### src/rtl/fmeter_uart_rx.sv
// fmeter_uart_rx: 8N1 UART receiver and "DDDDDDDD\r\n" frame parser producing packed-BCD readings
module fmeter_uart_rx #(
   parameter int BAUDDIV   = 1735,
   parameter int IDLE_BITS = 12
) (
   input  logic        CLK100MHz,
   input  logic        RESETn,
   input  logic        RXD,
   output logic [31:0] FREQ_BCD,
   output logic        FREQ_VALID,
   output logic        FRAME_ERR,
   output logic        RX_ACT
);
   localparam int CW        = $clog2(BAUDDIV + 2);
   localparam int IDLE_CLKS = IDLE_BITS * (BAUDDIV + 1);
   localparam int IW        = $clog2(IDLE_CLKS + 1);
   typedef enum logic [1:0] {B_IDLE, B_START, B_DATA, B_STOP} bstate_t;
   typedef enum logic [1:0] {P_HUNT, P_DIG, P_CR, P_LF} pstate_t;
   logic          rxd_m, rxd_s;
   bstate_t       bstate, bstate_nx;
   logic [CW-1:0] cnt, cnt_nx;
   logic [2:0]    bitn, bitn_nx;
   logic [7:0]    shreg, shreg_nx;
   logic          byte_rdy, rdy_nx, stop_err, serr_nx, tc;
   pstate_t       pstate, pstate_nx;
   logic [2:0]    idx, idx_nx;
   logic [31:0]   dbuf, dbuf_nx;
   logic [IW-1:0] idle_cnt;
   logic          valid_nx, err_nx, is_lf, is_cr, is_dig, idle_hit;
   // synchroniser flops reset high so reset release never looks like a start bit
   always_ff @(posedge CLK100MHz or negedge RESETn)
      if (!RESETn) begin
         rxd_m <= 1'b1;
         rxd_s <= 1'b1;
      end else begin
         rxd_m <= RXD;
         rxd_s <= rxd_m;
      end
   assign tc     = cnt == '0;
   assign RX_ACT = bstate != B_IDLE;
   always_ff @(posedge CLK100MHz or negedge RESETn)
      if (!RESETn) begin
         bstate   <= B_IDLE;
         cnt      <= '0;
         bitn     <= '0;
         shreg    <= '0;
         byte_rdy <= 1'b0;
         stop_err <= 1'b0;
      end else begin
         bstate   <= bstate_nx;
         cnt      <= cnt_nx;
         bitn     <= bitn_nx;
         shreg    <= shreg_nx;
         byte_rdy <= rdy_nx;
         stop_err <= serr_nx;
      end
   always_comb begin
      bstate_nx = bstate;
      cnt_nx    = tc ? cnt : cnt - 1'b1;
      bitn_nx   = bitn;
      shreg_nx  = shreg;
      rdy_nx    = 1'b0;
      serr_nx   = 1'b0;
      case (bstate)
         B_IDLE:
            if (!rxd_s) begin
               bstate_nx = B_START;
               cnt_nx    = CW'(BAUDDIV / 2);
            end
         B_START:
            if (tc) begin
               bstate_nx = rxd_s ? B_IDLE : B_DATA;
               cnt_nx    = CW'(BAUDDIV);
               bitn_nx   = '0;
            end
         B_DATA:
            if (tc) begin
               shreg_nx  = {rxd_s, shreg[7:1]};
               bitn_nx   = bitn + 3'd1;
               cnt_nx    = CW'(BAUDDIV);
               bstate_nx = bitn == 3'd7 ? B_STOP : B_DATA;
            end
         B_STOP:
            if (tc) begin
               rdy_nx    = rxd_s;
               serr_nx   = !rxd_s;
               bstate_nx = B_IDLE;
            end
         default: bstate_nx = B_IDLE;
      endcase
   end
   assign is_lf    = shreg == 8'h0A;
   assign is_cr    = shreg == 8'h0D;
   assign is_dig   = shreg[7:4] == 4'h3 && shreg[3:0] <= 4'd9;
   assign idle_hit = idle_cnt == IW'(IDLE_CLKS);
   always_ff @(posedge CLK100MHz or negedge RESETn)
      if (!RESETn) begin
         pstate     <= P_HUNT;
         idx        <= '0;
         dbuf       <= '0;
         idle_cnt   <= '0;
         FREQ_BCD   <= '0;
         FREQ_VALID <= 1'b0;
         FRAME_ERR  <= 1'b0;
      end else begin
         pstate     <= pstate_nx;
         idx        <= idx_nx;
         dbuf       <= dbuf_nx;
         idle_cnt   <= (pstate != P_HUNT || !rxd_s) ? '0 : idle_hit ? idle_cnt : idle_cnt + 1'b1;
         FREQ_BCD   <= valid_nx ? dbuf : FREQ_BCD;
         FREQ_VALID <= valid_nx;
         FRAME_ERR  <= err_nx;
      end
   // a stray LF is itself a valid frame boundary, so errors on LF resync straight to DIG
   always_comb begin
      pstate_nx = pstate;
      idx_nx    = idx;
      dbuf_nx   = dbuf;
      valid_nx  = 1'b0;
      err_nx    = 1'b0;
      if (stop_err) begin
         err_nx    = 1'b1;
         pstate_nx = P_HUNT;
         idx_nx    = '0;
      end else if (byte_rdy) begin
         case (pstate)
            P_HUNT:
               if (is_lf) begin
                  pstate_nx = P_DIG;
                  idx_nx    = '0;
               end
            P_DIG:
               if (is_dig) begin
                  dbuf_nx   = {dbuf[27:0], shreg[3:0]};
                  idx_nx    = idx + 3'd1;
                  pstate_nx = idx == 3'd7 ? P_CR : P_DIG;
               end else begin
                  err_nx    = 1'b1;
                  pstate_nx = is_lf ? P_DIG : P_HUNT;
                  idx_nx    = '0;
               end
            P_CR:
               if (is_cr) pstate_nx = P_LF;
               else begin
                  err_nx    = 1'b1;
                  pstate_nx = is_lf ? P_DIG : P_HUNT;
                  idx_nx    = '0;
               end
            P_LF: begin
               idx_nx    = '0;
               valid_nx  = is_lf;
               err_nx    = !is_lf;
               pstate_nx = is_lf ? P_DIG : P_HUNT;
            end
            default: pstate_nx = P_HUNT;
         endcase
      end else if (pstate == P_HUNT && idle_hit) begin
         pstate_nx = P_DIG;
         idx_nx    = '0;
      end
   end
endmodule

### config.mk
export PLATFORM = asap7
export DESIGN_NAME = fmeter_uart_rx
export DESIGN_NICKNAME = d
export VERILOG_FILES = /design/src/rtl/fmeter_uart_rx.sv
export SDC_FILE = /design/constraint.sdc
export NUM_CORES = 1
export LEC_CHECK = 0
export ABC_CLOCK_PERIOD_IN_PS = 300
export BUFFER_PORTS_ARGS = -buffer_cell BUFx2_ASAP7_75t_R
export CORE_UTILIZATION = 55
export CORNER = BC
export CTS_CLUSTER_DIAMETER = 30
export DETAILED_ROUTE_END_ITERATION = 7
export PLACE_DENSITY_LB_ADDON = 0.1
export SYNTH_ARGS = -nofsm -noshare
export SYNTH_HDL_FRONTEND = slang
export SYNTH_SLANG_ARGS = --single-unit
### constraint.sdc
# times in ps, capacitances in fF
create_clock -name CLK100MHz -period 300 [get_ports CLK100MHz]
set_input_delay 15 -clock CLK100MHz [delete_from_list [all_inputs] [get_ports CLK100MHz]]
set_output_delay 15 -clock CLK100MHz [all_outputs]
set_load 2 [all_outputs]
==> results_dict.tcl, run 1 <==
set metrics [dict create \
    status "completed" \
    final_hold_viol_count 0 \
    required_ps 346 \
    yosys.area_share.adder_pct 0 \
    diodes 0 \
    ys_types 34 \
    critical_path_class "register to register" \
    setup_tns_ps 0 \
    post-route-util_pct 67.8 \
    grt_pass1_wl_mm 2.11 \
    synth-seq-cells 114 \
    cap_violations 0 \
    internal_power_w 0.000830 \
    synth_compound_gate_area_share_pct 16.0 \
    dp_hpwl_microns 845 \
    skew_ps 3.11 \
    drtPass1Iterations 3 \
    netlist_area_sq_um 77.8 \
    root_buffer "BUFx4" \
    nNetsFinal 659 \
    gp_congestion 0.561 \
    worstHoldPathType "primary input to asynchronous set/reset pin" \
    leakage_nw 47.2 \
    synth_comb_area_leader "simple AND/OR/NAND/NOR gates" \
    grt_usage_pct 8.38 \
    ir_drop_v 0.00513 \
    clkTransAtPathRegs_ps 10 \
    cp-start-kind "register" \
    insertion_delay_ps 60 \
    yosysWarnings 1 \
    grt_max_degree 38 \
    yosys.area.top_type "DFFASRHQNx1" \
    port_buffers 37 \
    clock_path_buffers 2 \
    grt_overflow_total 0 \
    drc 0 \
    antenna_violating_nets_post_route 0 \
    drive_gt1_share_pct 25.4 \
    synth-xor-area-share_pct 1.46 \
    syn_to_final_growth_pct 19.7 \
    combinationalPowerShare_pct 3.4 \
    synth_top_area_share_pct 55.6 \
    crit_path_max_incr_delay_ps 52 \
    drv_slew 0 \
    cts_tree "done" \
    swShare_pct 23.6 \
    via_count 4907 \
    max_freq_mhz 4040 \
    synth_area_per_cell_sq_um 0.158 \
    cp.arrival_ps 293 \
    die_x_microns 13.9 \
    power_switching_w 0.000256 \
    cp_max_fo 28 \
    num_rows 43 \
    synth-seq-area-share_pct 55.6 \
    drt_iter0_drc 108 \
    die-area_sq_um 193 \
    start_util_pct 56.6 \
    h-tree-depth 4 \
    pwr-share-seq_pct 30.3 \
    synthCells 493 \
    finalWirelength_mm 1.23 \
    numCtsBuffers 17 \
    crit_chain "AND4x1 -> AND5x1 -> AND5x2 -> BUFx6f -> OA21x2" \
    core-area_sq_um 137 \
    placed_cell_area_sq_um 86.9 \
    period_minus_slack_ps 247 \
    clkSinkCount 114 \
    rsz0062_at_grt "no" \
    ios 38 \
    tightest_slew_ps 97.3 \
    via_per_inst 6.51 \
    die_h_microns 13.9 \
    yosys.area_share.simple_pct 20.9 \
    grt_pass1_vias 4594 \
    cellPowerDensity_nw_per_um2 11700 \
    worst_path_max_delay_cell "AND5x2" \
    fin_crit_sh_pct 82.5 \
    cts.repair.resized 0 \
    setup_viol 0 \
    clock_power_share_pct 66.3 \
    design_area_sq_um 93.0 \
    critical_path.endpoint_type "register" \
    slew_headroom_pct 69.6 \
    wl_per_cell_microns 1.64 \
    synthTopCellsByArea "DFFASRHQNx1 56%, NAND2x1 6.8%, OA21x2 6.6%" \
]
[cells by family (layout without fill, tap and decap cells)]
kind of cell | Yosys count | in the layout
and+or+nand+nor | 175 | 175
AOI/OAI and AO/OA | 114 | 114
DFF | 114 | 114
buffers and inverters | 82 | 144
xor gates and xnor gates | 7 | 7
other | 1 | 114
[per-stage QoR]
stage          power, W  hold slack, ps  instances  worst slack [ps]
6_report        0.00109            5.46        754              52.6
5_1_grt         0.00112            5.97        754              48.2
4_1_cts         0.00109            3.62        754              58.9
3_5_place_dp   0.000370            16.1        714              61.0
3_3_place_gp   0.000370            16.1        714              64.1
2_1_floorplan  0.000355           -10.8        606              79.5
[state kept, by name, indices dropped and copies added (netlist names), 2 cells and up]
signal and count:
FREQ_BCD 32, bitn 3, bstate 2, cnt 11
dbuf 32, idle_cnt 15, idx 3, pstate 2
shreg 8
[final timing paths]
| kind | depth (start not counted) | from | slack, ps | end |
|---|---|---|---|---|
| max in group asynchronous | 5 | RESETn | 230 | FREQ_BCD[0] |
| min in group CLK100MHz | 6 | RXD | 14 | rxd_m |
| worst min register to register | 1 | rxd_m | 32 | rxd_s |
| worst max register to register | 5 | shreg[5] | 53 | FREQ_BCD[7] |
| worst min-delay path | 4 | RESETn | 5 | shreg[4] |
| worst max-delay path | 5 | shreg[5] | 53 | FREQ_BCD[7] |
[synthesized netlist by cell type, drive strengths merged]
cell type / number
OAI21: 6
OA211: 4
NAND3: 3
AND4: 10
OR3: 13
TIEHI: 1
OR5: 2
AO31: 1
OA22: 1
INV: 57
AND3: 51
NAND2: 60
AOI22: 1
AO221: 1
OR4: 5
XNOR2: 4
AND2: 12
OA21: 50
DFFASRHQN: 114
AO21: 11
AOI21: 39
AND5: 5
XOR2: 3
OR2: 5
NOR2: 9
BUF: 25
[critical path: cells and delay by family (launching register included)]
kind / cells / cell delay, ps
compound gates: 1 / 23
buf+inv: 1 / 26
flops: 1 / 51
simple gates: 3 / 119
[metal layers]
layer | wire (microns) | global-route usage, %
M2 | 459 | 18.4
M6 | 0 | 0
M3 | 646 | 17.2
M4 | 93 | 2.71
M7 | 0 | 0
M5 | 34 | 2.93
[layout make-up]
cell class,instances,area [sq um]
repair buffers,56,4.46
fillers,706,44.3
inverters,57,2.49
clock buffers,30,5.47
flip-flops and latches,114,43.2
tie cells,114,4.99
well taps,86,2.51
clock inverters,1,0.0729
multi-input cells,296,29.8
[power groups by stage]
stage	Combinational [W]	Clock, W	Sequential [W]
2_1_floorplan	0.0000194	0	0.000336
3_3_place_gp	0.0000332	0	0.000336
3_5_place_dp	0.0000335	0	0.000336
4_1_cts	0.0000361	0.000727	0.000330
5_1_grt	0.0000396	0.000747	0.000329
6_report	0.0000365	0.000720	0.000330
[cell usage in the layout (no fill, tap or decap), types with 2 or more instances in the layout]
master / instances
BUFx6f: 4
OAI21x1: 6
INVx1: 57
AOI21x1: 39
AND3x1: 51
BUFx8: 5
NAND3x1: 3
DFFASRHQNx1: 114
OR4x1: 3
TIEHIx1: 114
AND4x1: 10
AND5x1: 4
OR4x2: 2
OR3x1: 13
BUFx2: 50
OA21x2: 50
NOR2x1: 9
BUFx10: 16
BUFx12: 4
XOR2x2: 3
XNOR2x2: 3
OR2x2: 4
OA211x2: 4
NAND2x1: 60
BUFx3: 6
AND2x2: 11
AO21x1: 11
[repair_timing]
action / CTS / global route
hold buffers: 9 / 0
setup buffers: 0 / 0
hold endpoints to repair: 37 / 0
Note: power is estimated with default switching activity, not from simulation.
==> run 2: changes to the inputs <==
--- a/config.mk
+++ b/config.mk
@@ -5,7 +5,7 @@
 export SDC_FILE = /design/constraint.sdc
 export NUM_CORES = 1
 export LEC_CHECK = 0
-export ABC_CLOCK_PERIOD_IN_PS = 300
+export ABC_CLOCK_PERIOD_IN_PS = 230
 export BUFFER_PORTS_ARGS = -buffer_cell BUFx2_ASAP7_75t_R
 export CORE_UTILIZATION = 55
 export CORNER = BC
==> constraint.sdc (replaced) <==
# times in ps, capacitances in fF
create_clock -name CLK100MHz -period 230 [get_ports CLK100MHz]
set_input_delay 11.5 -clock CLK100MHz [delete_from_list [all_inputs] [get_ports CLK100MHz]]
set_output_delay 11.5 -clock CLK100MHz [all_outputs]
set_load 2 [all_outputs]
==> run 2 against run 1 <==
  * Combinational power increased by 44%
  * Via count increased by 2.7%
  * Clock skew increased by 0.30 ps
  * Non-clock buffer count increased by 21
  * Fmax increased by 12%
  * Power increased by 36%
  * Global-route usage increased by 0.32 points
  * Sequential share of layout area decreased by 1.0 points
  * Register-to-register slack got worse by 43 ps
  * Count of clock-buffer cells in the layout decreased by 2
  * Largest cell class unchanged
  * Largest power group unchanged
==> results_dict.tcl, run 2 (synthesized netlist as in run 1, its figures left out) <==
set metrics [dict create \
    clock_power_share_pct 67.6 \
    rsz0062_at_grt "no" \
    grt_pass1_wl_mm 2.18 \
    via_count 5039 \
    final_cell_mix "114 x DFFASRHQNx1, 114 x TIEHIx1, 60 x NAND2x1, 57 x INVx1, 51 x AND3x1" \
    crit_chain "AND4x1 -> AND5x1 -> AND5x2 -> BUFx6f -> OA21x2" \
    cp_max_fo 37 \
    cts_tree "done" \
    fin_ws_ps 9.19 \
    setup_tns_ps 0 \
    port_buffers 37 \
    critical_path.endpoint_type "register" \
    skew_ps 3.40 \
    insertion_delay_ps 62 \
    clkTransAtPathRegs_ps 10 \
    cellPowerDensity_nw_per_um2 15600 \
    via_per_inst 6.49 \
    die_h_microns 13.9 \
    clkSinkCount 114 \
    grt_overflow_total 0 \
    total_power_w 0.00148 \
    period_minus_slack_ps 221 \
    grt_max_degree 38 \
    setup_viol 0 \
    wl_m2_microns 494 \
    h-tree-depth 4 \
    die_x_microns 13.9 \
    cap_violations 0 \
    critical_path_class "register to register" \
    ios 38 \
    cts_setup_buffers 0 \
    drv_slew 0 \
    wl_per_cell_microns 1.66 \
    drt_iter0_drc 106 \
    cp-start-kind "register" \
    die-area_sq_um 193 \
    pwr-share-seq_pct 28.9 \
    drc 0 \
    routed-wl-m3_microns 660 \
    syn_to_final_growth_pct 22.4 \
    cp_top_family "simple AND/OR/NAND/NOR gates" \
    worstHoldPathType "primary input to register" \
    fin_crit_sh_pct 96.0 \
    cp.arrival_ps 268 \
    num_rows 43 \
    worst_path_max_delay_cell "DFFASRHQNx1" \
    nNetsFinal 680 \
    internal_power_w 0.00112 \
    diodes 0 \
    power_switching_w 0.000357 \
    root_buffer "BUFx4" \
    finalWirelength_mm 1.29 \
    tightest_slew_ps 109 \
    pre_cts_slack_ps 15.3 \
    numCtsBuffers 17 \
    clock_path_buffers 2 \
    max_freq_mhz 4530 \
    status "completed" \
    layout_top_registers "FREQ_BCD: 32 flops, dbuf: 32 flops, idle_cnt: 15 flops" \
    final_hold_viol_count 0 \
    combinationalPowerShare_pct 3.6 \
    critPathBufInv 1 \
    gp_congestion 0.552 \
    route.m4.wl_microns 102 \
    swShare_pct 24.1 \
    required_ps 277 \
    drive_gt1_share_pct 27.8 \
    ir_drop_v 0.00624 \
    grt_usage_pct 8.70 \
    drtPass1Iterations 3 \
    core-area_sq_um 137 \
    slew_headroom_pct 66.0 \
    antenna_violating_nets_post_route 0 \
    leakage_nw 50.1 \
    dp_hpwl_microns 872 \
    grt_pass1_vias 4652 \
    crit_path_max_incr_delay_ps 43 \
    start_util_pct 56.6 \
]
## run 2: cell types whose count changed in the layout (fill, tap and decap cells not counted)
cell	delta
INVx3	+1
BUFx6f	-1
BUFx12	+3
BUFx3	+21
BUFx8	-2
INVx4	+2
BUFx2	-2
## run 2: worst register-to-register path, delay by kind of cell, from the launching register on
family	cells	stage delay (ps)
AO/OA/AOI/OAI	1	43
buffers and inverters	1	21
flip-flops	1	43
AND/OR/NAND/NOR	3	100
## run 2: layout make-up
cell class,instances,area (sq um)
Multi-Input combinational cell,296,29.8
Inverter,57,2.49
Clock buffer,28,5.60
Fill cell,703,42.1
Sequential cell,114,43.2
Timing Repair Buffer,77,6.23
Tap cell,86,2.51
Clock inverter,4,0.321
Tie cell,114,4.99
## run 2: metrics by stage
| step | hold WS, ps | instance area [sq um] | utilization, % | std cells |
|---|---|---|---|---|
| after global placement | 12.7 | 88.5 | 64.5 | 734 |
| after global routing | 6.66 | 95.2 | 69.3 | 776 |
| after floorplan | -14.3 | 82.7 | - | 606 |
| after detailed placement | 12.6 | 88.5 | 64.5 | 734 |
| after CTS | 6.66 | 95.2 | 69.3 | 776 |
| final | 8.74 | 95.2 | 69.3 | 776 |
## run 2: final timing paths
check,start,to,slack (ps),cells past startpoint
max,shreg[5],FREQ_BCD[5],9,5
min,RXD,rxd_m,9,6
max reg2reg,shreg[5],FREQ_BCD[5],9,5
min reg2reg,rxd_m,rxd_s,31,1
max in group asynchronous,RESETn,dbuf[17],173,5
min in group asynchronous,RESETn,rxd_s,10,5
## run 2: timing repair
item,4_1_cts,5_1_grt
gates resized for setup,0,0
hold endpoints to repair,35,0
hold buffers,10,0
## run 2: power groups by stage
| stage | combinational, W | sequential, W | clock, W |
|---|---|---|---|
| after global routing | 0.0000567 | 0.000428 | 0.00104 |
| after global placement | 0.0000477 | 0.000437 | 0 |
| after detailed placement | 0.0000480 | 0.000437 | 0 |
| after floorplan | 0.0000252 | 0.000438 | 0 |
| final | 0.0000526 | 0.000428 | 0.00100 |
| after CTS | 0.0000521 | 0.000428 | 0.00101 |
## run 2: per-layer routing
| layer | vias up | track usage [%] | share of wire, % |
|---|---|---|---|
| M2 | 2878 | 19.6 | 38 |
| M1 | 1901 | - | - |
| M4 | 30 | 3.32 | 7.9 |
| M6 | 0 | 0 | 0 |
| M7 | - | 0 | 0 |
| M5 | 0 | 2.78 | 2.2 |
| M3 | 230 | 17.3 | 51 |
==> run 3: changes to the inputs <==
--- a/config.mk
+++ b/config.mk
@@ -11,6 +11,7 @@
 export CORNER = BC
 export CTS_CLUSTER_DIAMETER = 30
 export DETAILED_ROUTE_END_ITERATION = 7
+export MAX_ROUTING_LAYER = M5
 export PLACE_DENSITY_LB_ADDON = 0.1
 export SYNTH_ARGS = -nofsm -noshare
 export SYNTH_HDL_FRONTEND = slang
==> run 3 against run 2 <==
  * Via count decreased by 1.6%
  * Sequential share of layout area increased by 0.41 points
  * Utilization decreased by 0.62 points
  * Clock power decreased by 10%
  * Flip-flop and latch count unchanged
  * Power decreased by 6.9%
  * Die area unchanged
  * Final area decreased by 0.89%
  * Global-route usage increased by 2.4 points
  * Register-to-register slack got worse by 2 ps
==> results_dict.tcl, run 3 (synthesized netlist as in run 1, its figures left out) <==
set metrics [dict create \
    status "completed" \
    r2r-start "shreg[5]" \
    final_cell_mix "114 x DFFASRHQNx1, 114 x TIEHIx1, 60 x NAND2x1, 57 x INVx1, 52 x BUFx2" \
    r2r-end "FREQ_BCD[24]" \
    grt_pass1_wl_mm 2.14 \
    leakage_nw 49.1 \
    cts_setup_buffers 0 \
    multi_input_area_sq_um 29.8 \
    fillCellCount 690 \
    slew_headroom_pct 66.7 \
    cp.arrival_ps 268 \
    via_per_inst 6.42 \
    fin_crit_sh_pct 96.8 \
    period_minus_slack_ps 223 \
    antenna_violating_nets_post_route 0 \
    h-tree-depth 4 \
    clkTransAtPathRegs_ps 10 \
    tightest_slew_ps 107 \
    layout_top_registers "FREQ_BCD: 32 flops, dbuf: 32 flops, idle_cnt: 15 flops" \
    endpoint "FREQ_BCD[24]" \
    nNetsFinal 677 \
    max_freq_mhz 4490 \
    drt_iter0_drc 117 \
    ios 38 \
    gp_congestion 0.611 \
    drtPass1Iterations 4 \
    critical_path_class "register to register" \
    total_power_w 0.00138 \
    clock_path_buffers 2 \
    seqCellArea_sq_um 43.2 \
    cts_tree "done" \
    setup_viol 0 \
    numCtsBuffers 17 \
    num_rows 43 \
    worstHoldPathType "primary input to asynchronous set/reset pin" \
    syn_to_final_growth_pct 21.3 \
    grt_overflow_total 0 \
    r2r_cells 5 \
    cap_violations 0 \
    root_buffer "BUFx4" \
    via_count 4958 \
    skew_ps 3.24 \
    r2r_slack_ps 7 \
    die_x_microns 13.9 \
    start_util_pct 56.6 \
    dp_hpwl_microns 845 \
    rsz0062_at_grt "no" \
    die_h_microns 13.9 \
    core-area_sq_um 137 \
    final_hold_viol_count 0 \
    ir_drop_v 0.00655 \
    drc 0 \
    grt_max_degree 42 \
    drive_gt1_share_pct 27.4 \
    grt_pass1_vias 4633 \
    insertion_delay_ps 60 \
    port_buffers 37 \
    crit_start "shreg[5]" \
    finalWirelength_mm 1.24 \
    setup_tns_ps 0 \
    drv_slew 0 \
    critical_path.endpoint_type "register" \
    grt_usage_pct 11.1 \
    diodes 0 \
    clkSinkCount 114 \
    cellPowerDensity_nw_per_um2 14600 \
    die-area_sq_um 193 \
    required_ps 275 \
    cp_max_fo 28 \
    cp-start-kind "register" \
    wl_per_cell_microns 1.61 \
]
==> run 3: power breakdown <==
group          total (W)  switching [W]  internal (W)  leakage (nW)
Combinational  0.0000522      0.0000407     0.0000115          32.7
Sequential      0.000428     0.00000155      0.000427          11.6
Clock           0.000899       0.000293      0.000606          4.82
Total            0.00138       0.000335       0.00104          49.1
==> run 3: routing by layer <==
layer  share of wire [%]  vias up  wire length [microns]  GRT usage [%]
M6                     0        0                      0              -
M7                     0        -                      0              -
M1                     -     1894                      -              -
M5                   2.3        0                     29           2.93
M4                   7.7       34                     96           2.71
M2                    38     2798                    475           19.2
M3                    52      232                    642           17.0
==> run 3: area by class of cell <==
type,instances,share of cell area (%)
Timing Repair Buffer,74,6.38
Inverter,57,2.64
Tap cell,86,2.66
Clock inverter,2,0.155
Sequential cell,114,45.8
Multi-Input combinational cell,296,31.6
Tie cell,114,5.29
Clock buffer,29,5.44
==> run 3: what timing repair did <==
item | in CTS | in global routing
endpoints found under the setup margin | 0 | 0
gates resized for setup | 0 | 0
endpoints found under the hold margin | 34 | 0
hold buffers | 10 | 0
==> run 3: worst max-delay path, stage by stage, from the launching register on <==
cell	delay, ps
DFFASRHQNx1	42
AND4x1	26
AND5x1	40
AND5x2	33
BUFx3	34
OA21x2	25
==> run 3: how the worst min path moves through the flow <==
stage,endpoint,from,depth (start not counted)
2_1_floorplan,rxd_m,RESETn,0
3_3_place_gp,rxd_m,RXD,1
3_5_place_dp,rxd_m,RXD,1
4_1_cts,pstate[1],RESETn,5
5_1_grt,pstate[1],RESETn,5
6_report,pstate[0],RESETn,5
==> run 3: metrics by stage <==
step / area (sq um) / utilization, % / setup slack (ps) / hold WS, ps / std cells
6_report: 94.3 / 68.7 / 7.45 / 4.63 / 772
5_1_grt: 94.3 / 68.7 / 2.13 / 4.72 / 772
4_1_cts: 94.3 / 68.7 / 9.79 / 4.86 / 772
3_5_place_dp: 88.3 / 64.3 / 11.8 / 12.9 / 731
3_3_place_gp: 88.3 / 64.3 / 13.4 / 12.7 / 731
2_1_floorplan: 82.7 / - / 9.51 / -14.3 / 606
